### config.mk
export PLATFORM = asap7
export DESIGN_NAME = mips_multicycle_ctrl
export DESIGN_NICKNAME = d
export VERILOG_FILES = /design/src/rtl/mips_multicycle_ctrl.sv
export SDC_FILE = /design/constraint.sdc
export NUM_CORES = 1
export LEC_CHECK = 0
export BUFFER_PORTS_ARGS = -buffer_cell BUFx2_ASAP7_75t_R
export CAP_MARGIN = 25
export CORE_UTILIZATION = 51
export CORNER = BC
export DETAILED_ROUTE_END_ITERATION = 12
export PLACE_DENSITY = 0.75
export SYNTH_ARGS = -nofsm -noshare
export SYNTH_HDL_FRONTEND = slang
export SYNTH_SLANG_ARGS = --single-unit
### constraint.sdc
# times in ps, capacitances in fF
create_clock -name clk -period 240 [get_ports clk]
set_input_delay 72 -clock clk [delete_from_list [all_inputs] [get_ports clk]]
set_output_delay 72 -clock clk [all_outputs]
set_load 5 [all_outputs]
### src/rtl/mips_multicycle_ctrl.sv
// Multicycle MIPS main control FSM: sequences fetch/decode/execute/memory/write-back,
// stalls on memReady with an optional abort timeout, and counts retired instructions.
// Optional feature: define MCTRL_BNE_EN to add bne (opcode 000101) through the BRANCH state.
module mips_multicycle_ctrl #(
    parameter int TIMEOUT_CYCLES = 16,
    parameter int CNT_W          = 32
) (
    input  logic             clk,
    input  logic             rst_n,
    input  logic [5:0]       Opcode,
    input  logic             Zero,
    input  logic             memReady,
    output logic             PcEn,
    output logic [1:0]       PCSrc,
    output logic             IorD,
    output logic             MemRead,
    output logic             MemWrite,
    output logic             IRWrite,
    output logic             MemtoReg,
    output logic             RegDst,
    output logic             RegWrite,
    output logic             ALUSrcA,
    output logic [1:0]       ALUSrcB,
    output logic [1:0]       ALUOp,
    output logic             illegalOp,
    output logic             memTimeout,
    output logic [CNT_W-1:0] instrCount,
    output logic [3:0]       state
);

    typedef enum logic [3:0] {
        S_FETCH    = 4'd0,
        S_DECODE   = 4'd1,
        S_MEMADR   = 4'd2,
        S_MEMREAD  = 4'd3,
        S_MEMWB    = 4'd4,
        S_MEMWRITE = 4'd5,
        S_EXECUTE  = 4'd6,
        S_ALUWB    = 4'd7,
        S_BRANCH   = 4'd8,
        S_ADDIEX   = 4'd9,
        S_ADDIWB   = 4'd10,
        S_JUMP     = 4'd11
    } state_e;

    typedef struct packed {
        logic [1:0] pc_src;
        logic       iord;
        logic       mem_rd;
        logic       mem_wr;
        logic       mem2reg;
        logic       reg_dst;
        logic       reg_wr;
        logic       src_a;
        logic [1:0] src_b;
        logic [1:0] alu_op;
    } ctl_t;

    localparam logic [5:0] OP_R    = 6'b000000;
    localparam logic [5:0] OP_J    = 6'b000010;
    localparam logic [5:0] OP_BEQ  = 6'b000100;
    localparam logic [5:0] OP_ADDI = 6'b001000;
    localparam logic [5:0] OP_LW   = 6'b100011;
    localparam logic [5:0] OP_SW   = 6'b101011;
`ifdef MCTRL_BNE_EN
    localparam logic [5:0] OP_BNE  = 6'b000101;
`endif

    localparam bit             TMO_EN = (TIMEOUT_CYCLES != 0);
    localparam int             TW     = (TIMEOUT_CYCLES > 1) ? $clog2(TIMEOUT_CYCLES) : 1;
    localparam logic [TW-1:0]  WLIM   = TW'(TIMEOUT_CYCLES - 1);

    // Moore outputs as a function of state; registered from the next state so
    // they line up with state_q without a decode stage on the output path.
    function automatic ctl_t ctl_of(input state_e s);
        ctl_t c;
        c = '0;
        case (s)
            S_FETCH:    begin c.mem_rd = 1'b1; c.src_b = 2'b01; end
            S_DECODE:   c.src_b = 2'b11;
            S_MEMADR:   begin c.src_a = 1'b1; c.src_b = 2'b10; end
            S_MEMREAD:  begin c.mem_rd = 1'b1; c.iord = 1'b1; end
            S_MEMWB:    begin c.reg_wr = 1'b1; c.mem2reg = 1'b1; end
            S_MEMWRITE: begin c.mem_wr = 1'b1; c.iord = 1'b1; end
            S_EXECUTE:  begin c.src_a = 1'b1; c.alu_op = 2'b10; end
            S_ALUWB:    begin c.reg_wr = 1'b1; c.reg_dst = 1'b1; end
            S_BRANCH:   begin c.src_a = 1'b1; c.alu_op = 2'b01; c.pc_src = 2'b01; end
            S_ADDIEX:   begin c.src_a = 1'b1; c.src_b = 2'b10; end
            S_ADDIWB:   c.reg_wr = 1'b1;
            S_JUMP:     c.pc_src = 2'b10;
            default:    c = '0;
        endcase
        return c;
    endfunction

    state_e            state_q, state_d;
    ctl_t              ctl_q;
    logic [TW-1:0]     wait_q, wait_d;
    logic [CNT_W-1:0]  cnt_q;
    logic              is_sw_q;
    logic              illegal, retire, wait_st, tmo, br_take;

`ifdef MCTRL_BNE_EN
    logic              is_bne_q;
    assign br_take = is_bne_q ? ~Zero : Zero;
`else
    assign br_take = Zero;
`endif

    assign wait_st = (state_q == S_FETCH) || (state_q == S_MEMREAD) || (state_q == S_MEMWRITE);
    // The miss that brings the count to the limit aborts; a ready in that cycle completes instead.
    assign tmo     = TMO_EN && wait_st && !memReady && (wait_q == WLIM);

    always_comb begin
        state_d = state_q;
        illegal = 1'b0;
        retire  = 1'b0;
        case (state_q)
            S_FETCH:    if (memReady) state_d = S_DECODE;
            S_DECODE: begin
                case (Opcode)
                    OP_LW, OP_SW: state_d = S_MEMADR;
                    OP_R:         state_d = S_EXECUTE;
                    OP_BEQ:       state_d = S_BRANCH;
`ifdef MCTRL_BNE_EN
                    OP_BNE:       state_d = S_BRANCH;
`endif
                    OP_ADDI:      state_d = S_ADDIEX;
                    OP_J:         state_d = S_JUMP;
                    default: begin
                        state_d = S_FETCH;
                        illegal = 1'b1;
                    end
                endcase
            end
            S_MEMADR:   state_d = is_sw_q ? S_MEMWRITE : S_MEMREAD;
            S_MEMREAD: begin
                if (memReady)  state_d = S_MEMWB;
                else if (tmo)  state_d = S_FETCH;
            end
            S_MEMWRITE: begin
                if (memReady) begin
                    state_d = S_FETCH;
                    retire  = 1'b1;
                end else if (tmo) begin
                    state_d = S_FETCH;
                end
            end
            S_EXECUTE:  state_d = S_ALUWB;
            S_ADDIEX:   state_d = S_ADDIWB;
            S_MEMWB, S_ALUWB, S_ADDIWB, S_BRANCH, S_JUMP: begin
                state_d = S_FETCH;
                retire  = 1'b1;
            end
            default:    state_d = S_FETCH;
        endcase
    end

    // Counter runs only while sitting in the same wait state; any entry or abort clears it.
    always_comb begin
        wait_d = '0;
        if (TMO_EN && wait_st && !memReady && !tmo && (state_d == state_q))
            wait_d = wait_q + TW'(1);
    end

    always_ff @(posedge clk or negedge rst_n) begin
        if (!rst_n) begin
            state_q  <= S_FETCH;
            ctl_q    <= ctl_of(S_FETCH);
            wait_q   <= '0;
            cnt_q    <= '0;
            is_sw_q  <= 1'b0;
`ifdef MCTRL_BNE_EN
            is_bne_q <= 1'b0;
`endif
        end else begin
            state_q <= state_d;
            ctl_q   <= ctl_of(state_d);
            wait_q  <= wait_d;
            if (retire)
                cnt_q <= cnt_q + CNT_W'(1);
            if (state_q == S_DECODE) begin
                is_sw_q  <= (Opcode == OP_SW);
`ifdef MCTRL_BNE_EN
                is_bne_q <= (Opcode == OP_BNE);
`endif
            end
        end
    end

    // Handshake-dependent strobes stay combinational but are forced low during reset.
    assign PcEn       = rst_n && (((state_q == S_FETCH) && memReady) ||
                                  ((state_q == S_BRANCH) && br_take) ||
                                   (state_q == S_JUMP));
    assign IRWrite    = rst_n && (state_q == S_FETCH) && memReady;
    assign illegalOp  = rst_n && (state_q == S_DECODE) && illegal;
    assign memTimeout = rst_n && tmo;

    assign PCSrc      = ctl_q.pc_src;
    assign IorD       = ctl_q.iord;
    assign MemRead    = ctl_q.mem_rd;
    assign MemWrite   = ctl_q.mem_wr;
    assign MemtoReg   = ctl_q.mem2reg;
    assign RegDst     = ctl_q.reg_dst;
    assign RegWrite   = ctl_q.reg_wr;
    assign ALUSrcA    = ctl_q.src_a;
    assign ALUSrcB    = ctl_q.src_b;
    assign ALUOp      = ctl_q.alu_op;
    assign instrCount = cnt_q;
    assign state      = state_q;

endmodule

==> metrics.md, run 1 <==
| Metric | Value |
|---|---|
| Failing checks | setup timing |
| Die Wd | ~11 um |
| Worst Clk Skew | around 4.5 ps |
| Crit path DAT | 196 ps |
| Initial DRC count | 57 |
| Mapped cell area | 43.92 um^2 |
| Post-DP HPWL | 642 um |
| CTS Hold Bufs | 0 |
| Clock Latency Late Sink | between 40 and 50 ps |
| Drt via density | roughly 6.3 |
| Row cnt | 34 |
| Crit Path Category | reg2out |
| Outcome | complete, but fails checks |
| Fillers | 486 |
| RSZ-0062 raised after global routing | yes |
| Rel. slew slack | about four fifths |
| Htree depth | 2 |
| Peak VDD IR | 0.005654 V |
| Worst hold slack | roughly 27 ps |
| R2R setup slack | 12 ps |
| Worst setup SP type | register |
| Area of the multi-input gates | 19.86 um^2 |
| Starting Density | 51.81% |
| Async SR Flop Fraction | 100.0% |
| Top cells by area, synth | DFFASRHQNx1, INVx1, XNOR2x1, XNOR2x2, AND3x1 |
| Final TNS setup | -92.87 ps |
| Final WS setup | -28.11 ps |
| Std-Cell Core Area | 84.77 um^2 |
| Ratio of cells with drive above 1 in the final layout | 38.71% |
| Die height | 11.28 um |
| Dpl cells | 484 |
| Leakage power total | 30.96 nW |
| GP Congestion | 0.5698 |
| Yosys reg bits | 53 |
| Final Hold Fails | 0 |
| CTS Buf Count | 5 |
| Post-synth top cells | DFFASRHQNx1, INVx1, AND3x1 |
| Longest Clk Path Bufs | 2 |
| Sequential fraction of the synthesis area | a little under half |
| DR vias | 3167 |
| Top_reg_cell synth | DFFASRHQNx1 |
| PwrDens | roughly 18000 mW/mm^2 |
| Worst-Margin Slew | 67.66 ps |
| Minimum clock period | 268.1 ps |
| WL/cell | ~1.7 um |
| Largest net degree at the start of global routing | 30 |
| Tcrit/Tclk final | 111.7% |
| Routed wl M4 | about 94 um |
| Setup violators final | 4 |
| CP required | 168 ps |
| Fin cells | 502 |
| Final Slew Violations | 0 |
| Antenna Nets Post-Route | 0 |
| Final Core Density | 65.51% |
| Slowest stage delay, CP | 57 ps |
| GR Overflow Total | 0 |
| DRT Wirelength | 837 um |
| Largest area contributor in the netlist | DFFASRHQNx1 |
| Pre-CTS WS | -9.520 ps |
| Library cells used by synthesis | between 40 and 50 |
| Area growth, synth to finish | 26.46% |
| Nets | 444 |
| Max Fclk | 3.730 GHz |
| Crit. End Element | primary output |
| Top cell type's share of synthesized area | 45.75% |
| Max cap viols | 0 |
| Register area | roughly 20 um^2 |
| Critical path's slowest cell | DFFASRHQNx1 |
| Die area | 127.2 um^2 |
| Port bufs | 62 |
| # IOs | 63 |
| M3 routed wirelength | 443 um |
| Post-Synthesis Cells | 293 |
| Worst hold path type | in2async |
| CP Cell Sequence | INVx2 -> NAND2x2 -> AND3x1 -> OA211x2 -> AND3x2 -> BUFx6f |
| CTS clk-pin slew, worst paths | 31 ps |
| Residual DRC count | 0 |
| Final antenna diode count | 0 |
| First-pass GRT wire length | 1391 um |
| Ys Warns | 1 |
| CTS Sinks | 53 |
| M2 Routed Length | 270 um |
| Vias in the first global route | slightly above 3000 |
| Worst-path maximum fanout | 3 |
| CTS tree | done |
| Drt pass-1 iters | 3 |
| Tot GR Track Use | 8.529% |
| Clock Tree Root | BUFx2 |
| Avg Inst Size Synth | 0.1499 um^2 |
-- per-stage QoR --
stage | instance area (um^2) | total power, mW
final | 55.54 | 1.026
after global routing | 55.54 | 1.060
after CTS | 55.42 | 1.020
after detailed placement | 53.41 | 0.8144
after global placement | 53.41 | 0.8112
after floorplan | 46.20 | 0.6945
-- kinds of logic after synthesis --
family          synth area share [%]
compound gates                 10.89
xor+xnor                       11.42
buf+inv                        9.230
flops                          45.75
other cells                  0.09960
simple gates                   22.61
-- repair_timing --
item | in CTS | in global routing
pin swaps | 5 | 1
endpoints found under the setup margin | 4 | 4
cloned | 0 | 0
gates resized for setup | 13 | 1
setup buffers | 10 | 1
-- layout by cell type (no fill, tap or decap), types with 4 or more instances in the layout --
| master | n |
|---|---|
| AND2x2 | 10 |
| AND3x1 | 18 |
| AND4x1 | 10 |
| BUFx2 | 64 |
| BUFx3 | 29 |
| BUFx6f | 8 |
| DFFASRHQNx1 | 53 |
| INVx1 | 53 |
| INVx2 | 4 |
| NAND2x1 | 6 |
| NOR2x1 | 7 |
| OA211x2 | 6 |
| OA21x2 | 9 |
| OAI21x1 | 4 |
| OR3x1 | 11 |
| OR3x2 | 4 |
| OR4x1 | 14 |
| OR5x1 | 6 |
| TIEHIx1 | 53 |
| XNOR2x1 | 13 |
| XNOR2x2 | 14 |
-- final cells by class --
| class | count | area share [%] |
|---|---|---|
| Tie cell | 53 | 4.174 |
| Timing Repair Buffer | 96 | 14.49 |
| Multi-Input combinational cell | 167 | 35.76 |
| Tap cell | 68 | 3.570 |
| Inverter | 58 | 4.726 |
| Sequential cell | 53 | 36.18 |
| Clock buffer | 7 | 1.103 |
-- worst max-delay path, delay by kind of cell (launching register included) --
| kind | cells | cell delay [ps] |
|---|---|---|
| AO/OA/AOI/OAI | 1 | 20 |
| buffers and inverters | 2 | 26 |
| flip-flops | 1 | 57 |
| AND/OR/NAND/NOR | 3 | 50 |
-- state kept, by name, indices dropped and copies added (netlist names) --
name / count
instrCount: 32
state: 4
wait_q: 4
ALUOp: 2
ALUSrcB: 2
ALUSrcA: 1
IorD: 1
MemRead: 1
MemWrite: 1
MemtoReg: 1
PCSrc: 1
RegDst: 1
RegWrite: 1
is_sw_q: 1
-- where the power goes --
| group | internal [mW] | total, mW | switching (mW) | leakage (nW) |
|---|---|---|---|---|
| logic | 0.262 | 0.547 | 0.285 | 24.9 |
| registers | 0.289 | 0.329 | 0.0393 | 5.68 |
| clock network | 0.0526 | 0.150 | 0.0977 | 0.413 |
-- per-layer routing --
metal	track usage (%)	share of wire, %	vias to the layer above
M2	17.95	32	1751
M1	-	-	1181
M6	0	0	0
M7	0	0	-
M3	18.44	53	198
M5	2.245	3.3	0
M4	2.874	11	37
-- path summary, 6_finish.rpt --
path	startpoint	to	cells after the start
max	state[1]$_DFF_PN0_	memTimeout	6
min	rst_n	is_sw_q$_DFFE_PN0P_	1
max reg2reg	state[1]$_DFF_PN0_	IorD$_DFF_PN0_	7
min reg2reg	instrCount[31]$_DFFE_PN0P_	instrCount[31]$_DFFE_PN0P_	2
max in group asynchronous	rst_n	MemRead$_DFF_PN1_	2
min in group clk	instrCount[31]$_DFFE_PN0P_	instrCount[31]$_DFFE_PN0P_	2
Power figures use the tool's default switching activity.
==> run 2: changes to the inputs <==
Settings changed: SETUP_SLACK_MARGIN set to 50.0.
==> metrics.md, run 2 (synthesized netlist as in run 1, its figures left out) <==
| Metric | Value |
|---|---|
| Nets | 514 (+16%) |
| # IOs | 63 (unchanged) |
| Final Slew Violations | 0 (unchanged) |
| Drt pass-1 iters | 4 (+1) |
| Vias in the first global route | 3355 (+10%) |
| Worst-path maximum fanout | 6 (+3) |
| Outcome | complete, but fails checks |
| CTS clk-pin slew, worst paths | 31 ps (about the same) |
| Max cap viols | 0 (unchanged) |
| WL/cell | 1.716 um (+2.9%) |
| Critical path's slowest cell | DFFASRHQNx1 |
| Worst setup SP type | register |
| Starting Density | 51.81% (unchanged) |
| Tot GR Track Use | 9.276% (+0.75 points) |
| Htree depth | 2 (unchanged) |
| Rel. slew slack | 73.66% (-5.2 points) |
| Final WS setup | -26.76 ps (+1.356 ps) |
| Worst-Margin Slew | 84.28 ps (+16.61 ps) |
| Port bufs | 62 (unchanged) |
| Worst Clk Skew | 4.053 ps (-0.4073 ps) |
| Worst hold slack | 24.51 ps (-2.640 ps) |
| Post-DP HPWL | 612.6 um (-4.6%) |
| Residual DRC count | 0 (unchanged) |
| Final antenna diode count | 0 (unchanged) |
| Std-Cell Core Area | 84.77 um^2 (unchanged) |
| Setup violators final | 4 (unchanged) |
| Pre-CTS WS | -12.24 ps (-2.724 ps) |
| Most used cell, CP | BUFx6f |
| Commonest non-fill, non-tap cell in the layout | BUFx3 |
| Area of the multi-input gates | 20.54 um^2 (+3.5%) |
| GP Congestion | 0.5419 (-4.9%) |
| Largest net degree at the start of global routing | 39 (+30%) |
| Final TNS setup | -97.32 ps (-4.448 ps) |
| DR vias | 3526 (+11%) |
| Ratio of cells with drive above 1 in the final layout | 51.29% (+13 points) |
| Tcrit/Tclk final | 111.1% (-0.56 points) |
| Clock Tree Root | BUFx2 |
| Placed inst area | 53.64 um^2 (+0.44%) |
| Peak VDD IR | 0.005464 V (-3.4%) |
| Row cnt | 34 (unchanged) |
| CP Cell Sequence | BUFx6f -> INVx6 -> NAND2x2 -> AND3x1 -> OA211x2 -> AND3x4 -> BUFx6f |
| Longest Clk Path Bufs | 2 (unchanged) |
| Dpl cells | 480 (-0.83%) |
| Initial DRC count | 88 (+54%) |
| Max FFs per register | 32 (unchanged) |
| Worst hold path type | in2async |
| Fin area | 64.57 um^2 (+16%) |
| Antenna Nets Post-Route | 0 (unchanged) |
| Drt via density | 6.175 (-2.1%) |
| Crit. End Element | primary output |
| CTS Sinks | 53 (unchanged) |
| Crit path DAT | 195 ps (about the same) |
| Clock Latency Late Sink | 41 ps (about the same) |
| Fin cells | 571 (+14%) |
| Crit Path Category | reg2out |
| RSZ-0062 raised after global routing | yes |
| Die height | 11.28 um (unchanged) |
| Commonest non-fill, non-tap cells in the layout | BUFx3, DFFASRHQNx1, TIEHIx1 |
| Minimum clock period | 266.8 ps (-1.356 ps) |
| Failing checks | setup timing |
| Final Hold Fails | 0 (unchanged) |
| CP required | 168 ps (about the same) |
| DRT Wirelength | 980 um (+17%) |
| PwrDens | 17660 mW/mm^2 (-4.4%) |
| Leakage power total | 44.22 nW (+43%) |
| First-pass GRT wire length | 1523 um (+9.5%) |
| CTS tree | done |
| Register area | 20.09 um^2 (unchanged) |
| CTS Hold Bufs | 0 (unchanged) |
| Die area | 127.2 um^2 (unchanged) |
| GR Overflow Total | 0 (unchanged) |
| CTS Buf Count | 5 (unchanged) |
| Area growth, synth to finish | 47.04% |
| Die Wd | 11.28 um (unchanged) |
| Slowest stage delay, CP | 47 ps (-10 ps) |
| Fillers | 382 (-21%) |
| Max Fclk | 3.749 GHz (+0.51%) |
==> run 2: worst paths after layout <==
path	from	endpoint	slack (ps)	cells after the start
worst max register to register	state[1]$_DFF_PN0_	MemRead$_DFF_PN1_	15	10
worst min register to register	is_sw_q$_DFFE_PN0P_	is_sw_q$_DFFE_PN0P_	43	1
min in group clk	is_sw_q$_DFFE_PN0P_	is_sw_q$_DFFE_PN0P_	43	1
max in group asynchronous	rst_n	ALUSrcB[0]$_DFF_PN1_	134	2
worst max-delay path	state[0]$_DFF_PN0_	memTimeout	-27	7
worst min-delay path	rst_n	state[3]$_DFF_PN0_	25	1
==> run 2: what timing repair did <==
| action | CTS | global route |
|---|---|---|
| setup buffers | 61 | 20 |
| pin swaps | 16 | 8 |
| gates cloned | 4 | 0 |
| endpoints found under the hold margin | 0 | 0 |
| resized for setup | 108 | 17 |
| endpoints found under the setup margin | 80 | 86 |
==> run 2: final cells by class <==
cell class              count  share of cell area, %
inverters                  58                  4.696
well taps                  68                  3.071
repair buffers            166                  24.79
flip-flops and latches     53                  31.11
tie cells                  53                  3.590
multi-input cells         167                  31.81
clock buffers               6                 0.9257
==> run 2: stage by stage <==
step	utilization [%]	power, mW
after floorplan	-	0.7178
after global placement	63.28	0.8041
after detailed placement	63.28	0.8080
after CTS	73.60	1.106
after global routing	76.18	1.173
final	76.18	1.140
==> run 2: critical path: cells and delay by family, from the launching register on <==
kind / cells / cell delay [ps]
compound gates: 1 / 21
buf+inv: 3 / 37
flops: 1 / 47
simple gates: 3 / 46
==> run 2: where the power goes <==
part | internal, mW | leakage [nW] | switching, mW
clock | 0.0569 | 0.446 | 0.0954
combinational | 0.343 | 38.1 | 0.324
sequential | 0.289 | 5.68 | 0.0310
==> run 2: routing by layer <==
layer / track usage, % / wire length (um)
M2: 18.85 / 288
M3: 20.96 / 555
M4: 2.874 / 110
M5: 2.178 / 26
M6: 0 / 0
M7: 0 / 0
==> run 3: changes to the inputs <==
Settings changed: ABC_AREA set to 1, PLACE_DENSITY 0.75 to 0.74.
==> metrics.md, run 3 <==
| Metric | Value |
|---|---|
| Outcome | complete, but fails checks |
| Failing checks | setup timing |
| Std-Cell Core Area | 96.05 um^2 (+13%) |
| Longest Clk Path Bufs | 2 (unchanged) |
| Minimum clock period | 278.4 ps (+11.67 ps) |
| M2 Routed Length | 361 um (+25%) |
| Tcrit/Tclk final | 116.0% (+4.9 points) |
| Top cell type's share of synthesized area | 39.84% (-5.9 points) |
| Net Switching | 0.5445 mW (+21%) |
| Top cells by area, synth | DFFASRHQNx1, NOR2x1, NAND2x1, INVx1, NOR2x2 |
| Final Slew Violations | 0 (unchanged) |
| Rel. slew slack | 72.07% (-1.6 points) |
| Routed wl M4 | 97 um (-12%) |
| Die area | 142.7 um^2 (+12%) |
| Max FFs per register | 32 (unchanged) |
| Ys Warns | 1 (unchanged) |
| Flop pwr share | 27.5% (-0.6 points) |
| Area of the multi-input gates | 27.80 um^2 (+35%) |
| Worst r2r path cells | 13 (+3) |
| Crit. End Element | primary output |
| Critical path's slowest cell | DFFASRHQNx1 |
| Most numerous cell in the Yosys netlist | INVx1 |
| DRT Wirelength | 1102 um (+12%) |
| Worst Clk Skew | 5.059 ps (+1.006 ps) |
| Worst r2r dst | instrCount[4]$_DFFE_PN0P_ |
| Commonest non-fill, non-tap cell in the layout | BUFx3 |
| GP Congestion | 0.5651 (+4.3%) |
| Max Used Layer | M5 |
| CP Cell Sequence | AND2x2 -> NAND2x1 -> AOI21x1 -> AO21x2 -> AND3x4 -> BUFx6f |
| PwrDens | 16470 mW/mm^2 (-6.7%) |
| Largest area contributor in the netlist | DFFASRHQNx1 |
| Worst Hold Path Cells | 1 |
| WL/cell | 1.611 um (-6.1%) |
| First-pass GRT wire length | 1780 um (+17%) |
| CTS clk-pin slew, worst paths | 32 ps (about the same) |
| Worst-path maximum fanout | 4 (-2) |
| Post-DP HPWL | 708.1 um (+16%) |
| R2R setup slack | -19 ps (-35 ps) |
| Fin cells | 684 (+20%) |
| # IOs | 63 (unchanged) |
| Antenna Nets Post-Route | 0 (unchanged) |
| Avg Inst Size Synth | 0.1374 um^2 (-8.3%) |
| Ratio of cells with drive above 1 in the final layout | 53.27% (+2.0 points) |
| Worst Min Path Start | is_sw_q$_DFFE_PN0P_ |
| Crit path DAT | 206 ps (+12 ps) |
| Leakage power total | 57.08 nW (+29%) |
| Max cap viols | 0 (unchanged) |
| RSZ-0062 raised after global routing | yes |
| Area growth, synth to finish | 52.41% |
| Sequential fraction of the synthesis area | 39.84% (-5.9 points) |
| Register area | 20.09 um^2 (unchanged) |
| Fin area | 76.87 um^2 (+19%) |
| Library cells used by synthesis | 34 (-19%) |
| DR vias | 3841 (+8.9%) |
| Drt pass-1 iters | 4 (unchanged) |
| Residual DRC count | 0 (unchanged) |
| Worst hold path type | reg2reg |
| Row cnt | 36 (+5.9%) |
| Largest net degree at the start of global routing | 35 (-10%) |
| Initial DRC count | 51 (-42%) |
| Nets | 622 (+21%) |
| Async SR Flop Fraction | 100.0% (unchanged) |
| Crit Path Category | reg2out |
| CP required | 168 ps (about the same) |
| CTS Sinks | 53 (unchanged) |
| Post-synth top cells | INVx1, NOR2x1, DFFASRHQNx1 |
| Worst-Margin Slew | 89.38 ps (+5.107 ps) |
| CTS Buf Count | 5 (unchanged) |
| Final antenna diode count | 0 (unchanged) |
| Post-Synthesis Cells | 367 (+25%) |
| CTS tree | done |
| Placed inst area | 62.52 um^2 (+17%) |
| Setup violators final | 41 (+37) |
| Switch share | 43.00% (+3.5 points) |
| Yosys reg bits | 53 (unchanged) |
| Commonest non-fill, non-tap cells in the layout | BUFx3, DFFASRHQNx1, TIEHIx1 |
| Comb power frac | 61.1% (+2.6 points) |
| Starting Density | 52.50% (+0.70 points) |
| Die Wd | 11.94 um (+5.9%) |
| Die height | 11.94 um (+5.9%) |
| Worst setup SP type | register |
| Vias in the first global route | 3876 (+16%) |
| Mapped cell area | 50.43 um^2 (+15%) |
| Drt via density | 5.615 (-9.1%) |
| Clock Tree Root | BUFx2 |
| Top_reg_cell synth | DFFASRHQNx1 |
| M3 routed wirelength | 601 um (+8.3%) |
| Fillers | 441 (+15%) |
| Worst Hold Endpoint | is_sw_q$_DFFE_PN0P_ |
| Clock network fraction of total power | 11.4% (-2.0 points) |
| Clock Latency Late Sink | 44 ps (+3 ps) |
| Reg-to-Reg Start | state[2]$_DFF_PN0_ |
| Tot GR Track Use | 9.832% (+0.56 points) |
| CTS Hold Bufs | 0 (unchanged) |
| Max Fclk | 3.592 GHz (-4.2%) |
| Dpl cells | 577 (+20%) |
| Peak VDD IR | 0.005150 V (-5.7%) |
| Design internal power | 0.7218 mW (+4.6%) |
| Slowest stage delay, CP | 64 ps (+18 ps) |
| Final WS setup | -38.42 ps (-11.67 ps) |
| GR Overflow Total | 0 (unchanged) |
| Final Hold Fails | 0 (unchanged) |
| Htree depth | 2 (unchanged) |
| Port bufs | 62 (unchanged) |
## run 3: worst max-delay path: cells and delay by family (launching register included)
kind | cells | cell delay (ps)
buf+inv | 1 | 14
flops | 1 | 64
compound gates | 2 | 31
simple gates | 3 | 54
## run 3: kinds of logic after synthesis
kind of cell    count (synthesis)  share of synthesized area, %
xor+xnor                       22                         7.256
buf+inv                        82                         8.789
other cells                     1                       0.08673
compound gates                 34                         7.661
flops                          53                         39.84
simple gates                  175                         36.37
## run 3: how the worst max path moves through the flow
stage	slack (ps)	endpoint	from	cells after the start
after floorplan	3	memTimeout	state[1]$_DFF_PN0_	6
after global routing	-45	memTimeout	state[3]$_DFF_PN0_	6
after detailed placement	-26	illegalOp	Opcode[2]	7
after global placement	-23	illegalOp	Opcode[2]	7
final	-38	memTimeout	state[3]$_DFF_PN0_	6
after CTS	-35	memTimeout	state[3]$_DFF_PN0_	6
## run 3: routing by layer
layer  vias up  global-route usage (%)
M7           -                       0
M6           0                       0
M5           0                   2.799
M4          46                   2.847
M3         200                   21.94
M2        2076                   20.19
M1        1519                       -
## run 3: layout make-up
cell class                      instances  share of cell area (%)
Timing Repair Buffer                  190                   25.78
Clock buffer                            6                  0.5690
Sequential cell                        53                   26.14
Inverter                               78                   5.463
Tap cell                               72                   2.731
Multi-Input combinational cell        231                   36.17
Tie cell                               53                   3.016
Clock inverter                          1                  0.1328
## run 3: through the flow
stage	TNS, ps	setup slack, ps	hold WS [ps]	power (mW)	utilization [%]
after CTS	-101.1	-35.33	39.51	1.227	77.25
after floorplan	0	3.172	37.59	0.7940	-
after detailed placement	-25.84	-25.84	39.00	0.9113	65.09
after global placement	-22.79	-22.79	39.03	0.9066	65.09
final	-496.9	-38.42	39.69	1.266	80.02
after global routing	-721.9	-44.54	40.80	1.304	80.02
## run 3: repair_timing
item | CTS | global route
hold endpoints to repair | 0 | 0
endpoints found under the setup margin | 80 | 95
setup buffers | 76 | 23
gates resized for setup | 152 | 19
pin swaps | 42 | 10
gates cloned | 1 | 0
## run 3: power groups by stage
stage	sequential (mW)	combinational, mW	clock (mW)
detailed placement	0.361	0.550	0
floorplan	0.373	0.421	0
global placement	0.361	0.546	0
CTS	0.348	0.733	0.146
finish	0.348	0.774	0.144
global route	0.351	0.800	0.153
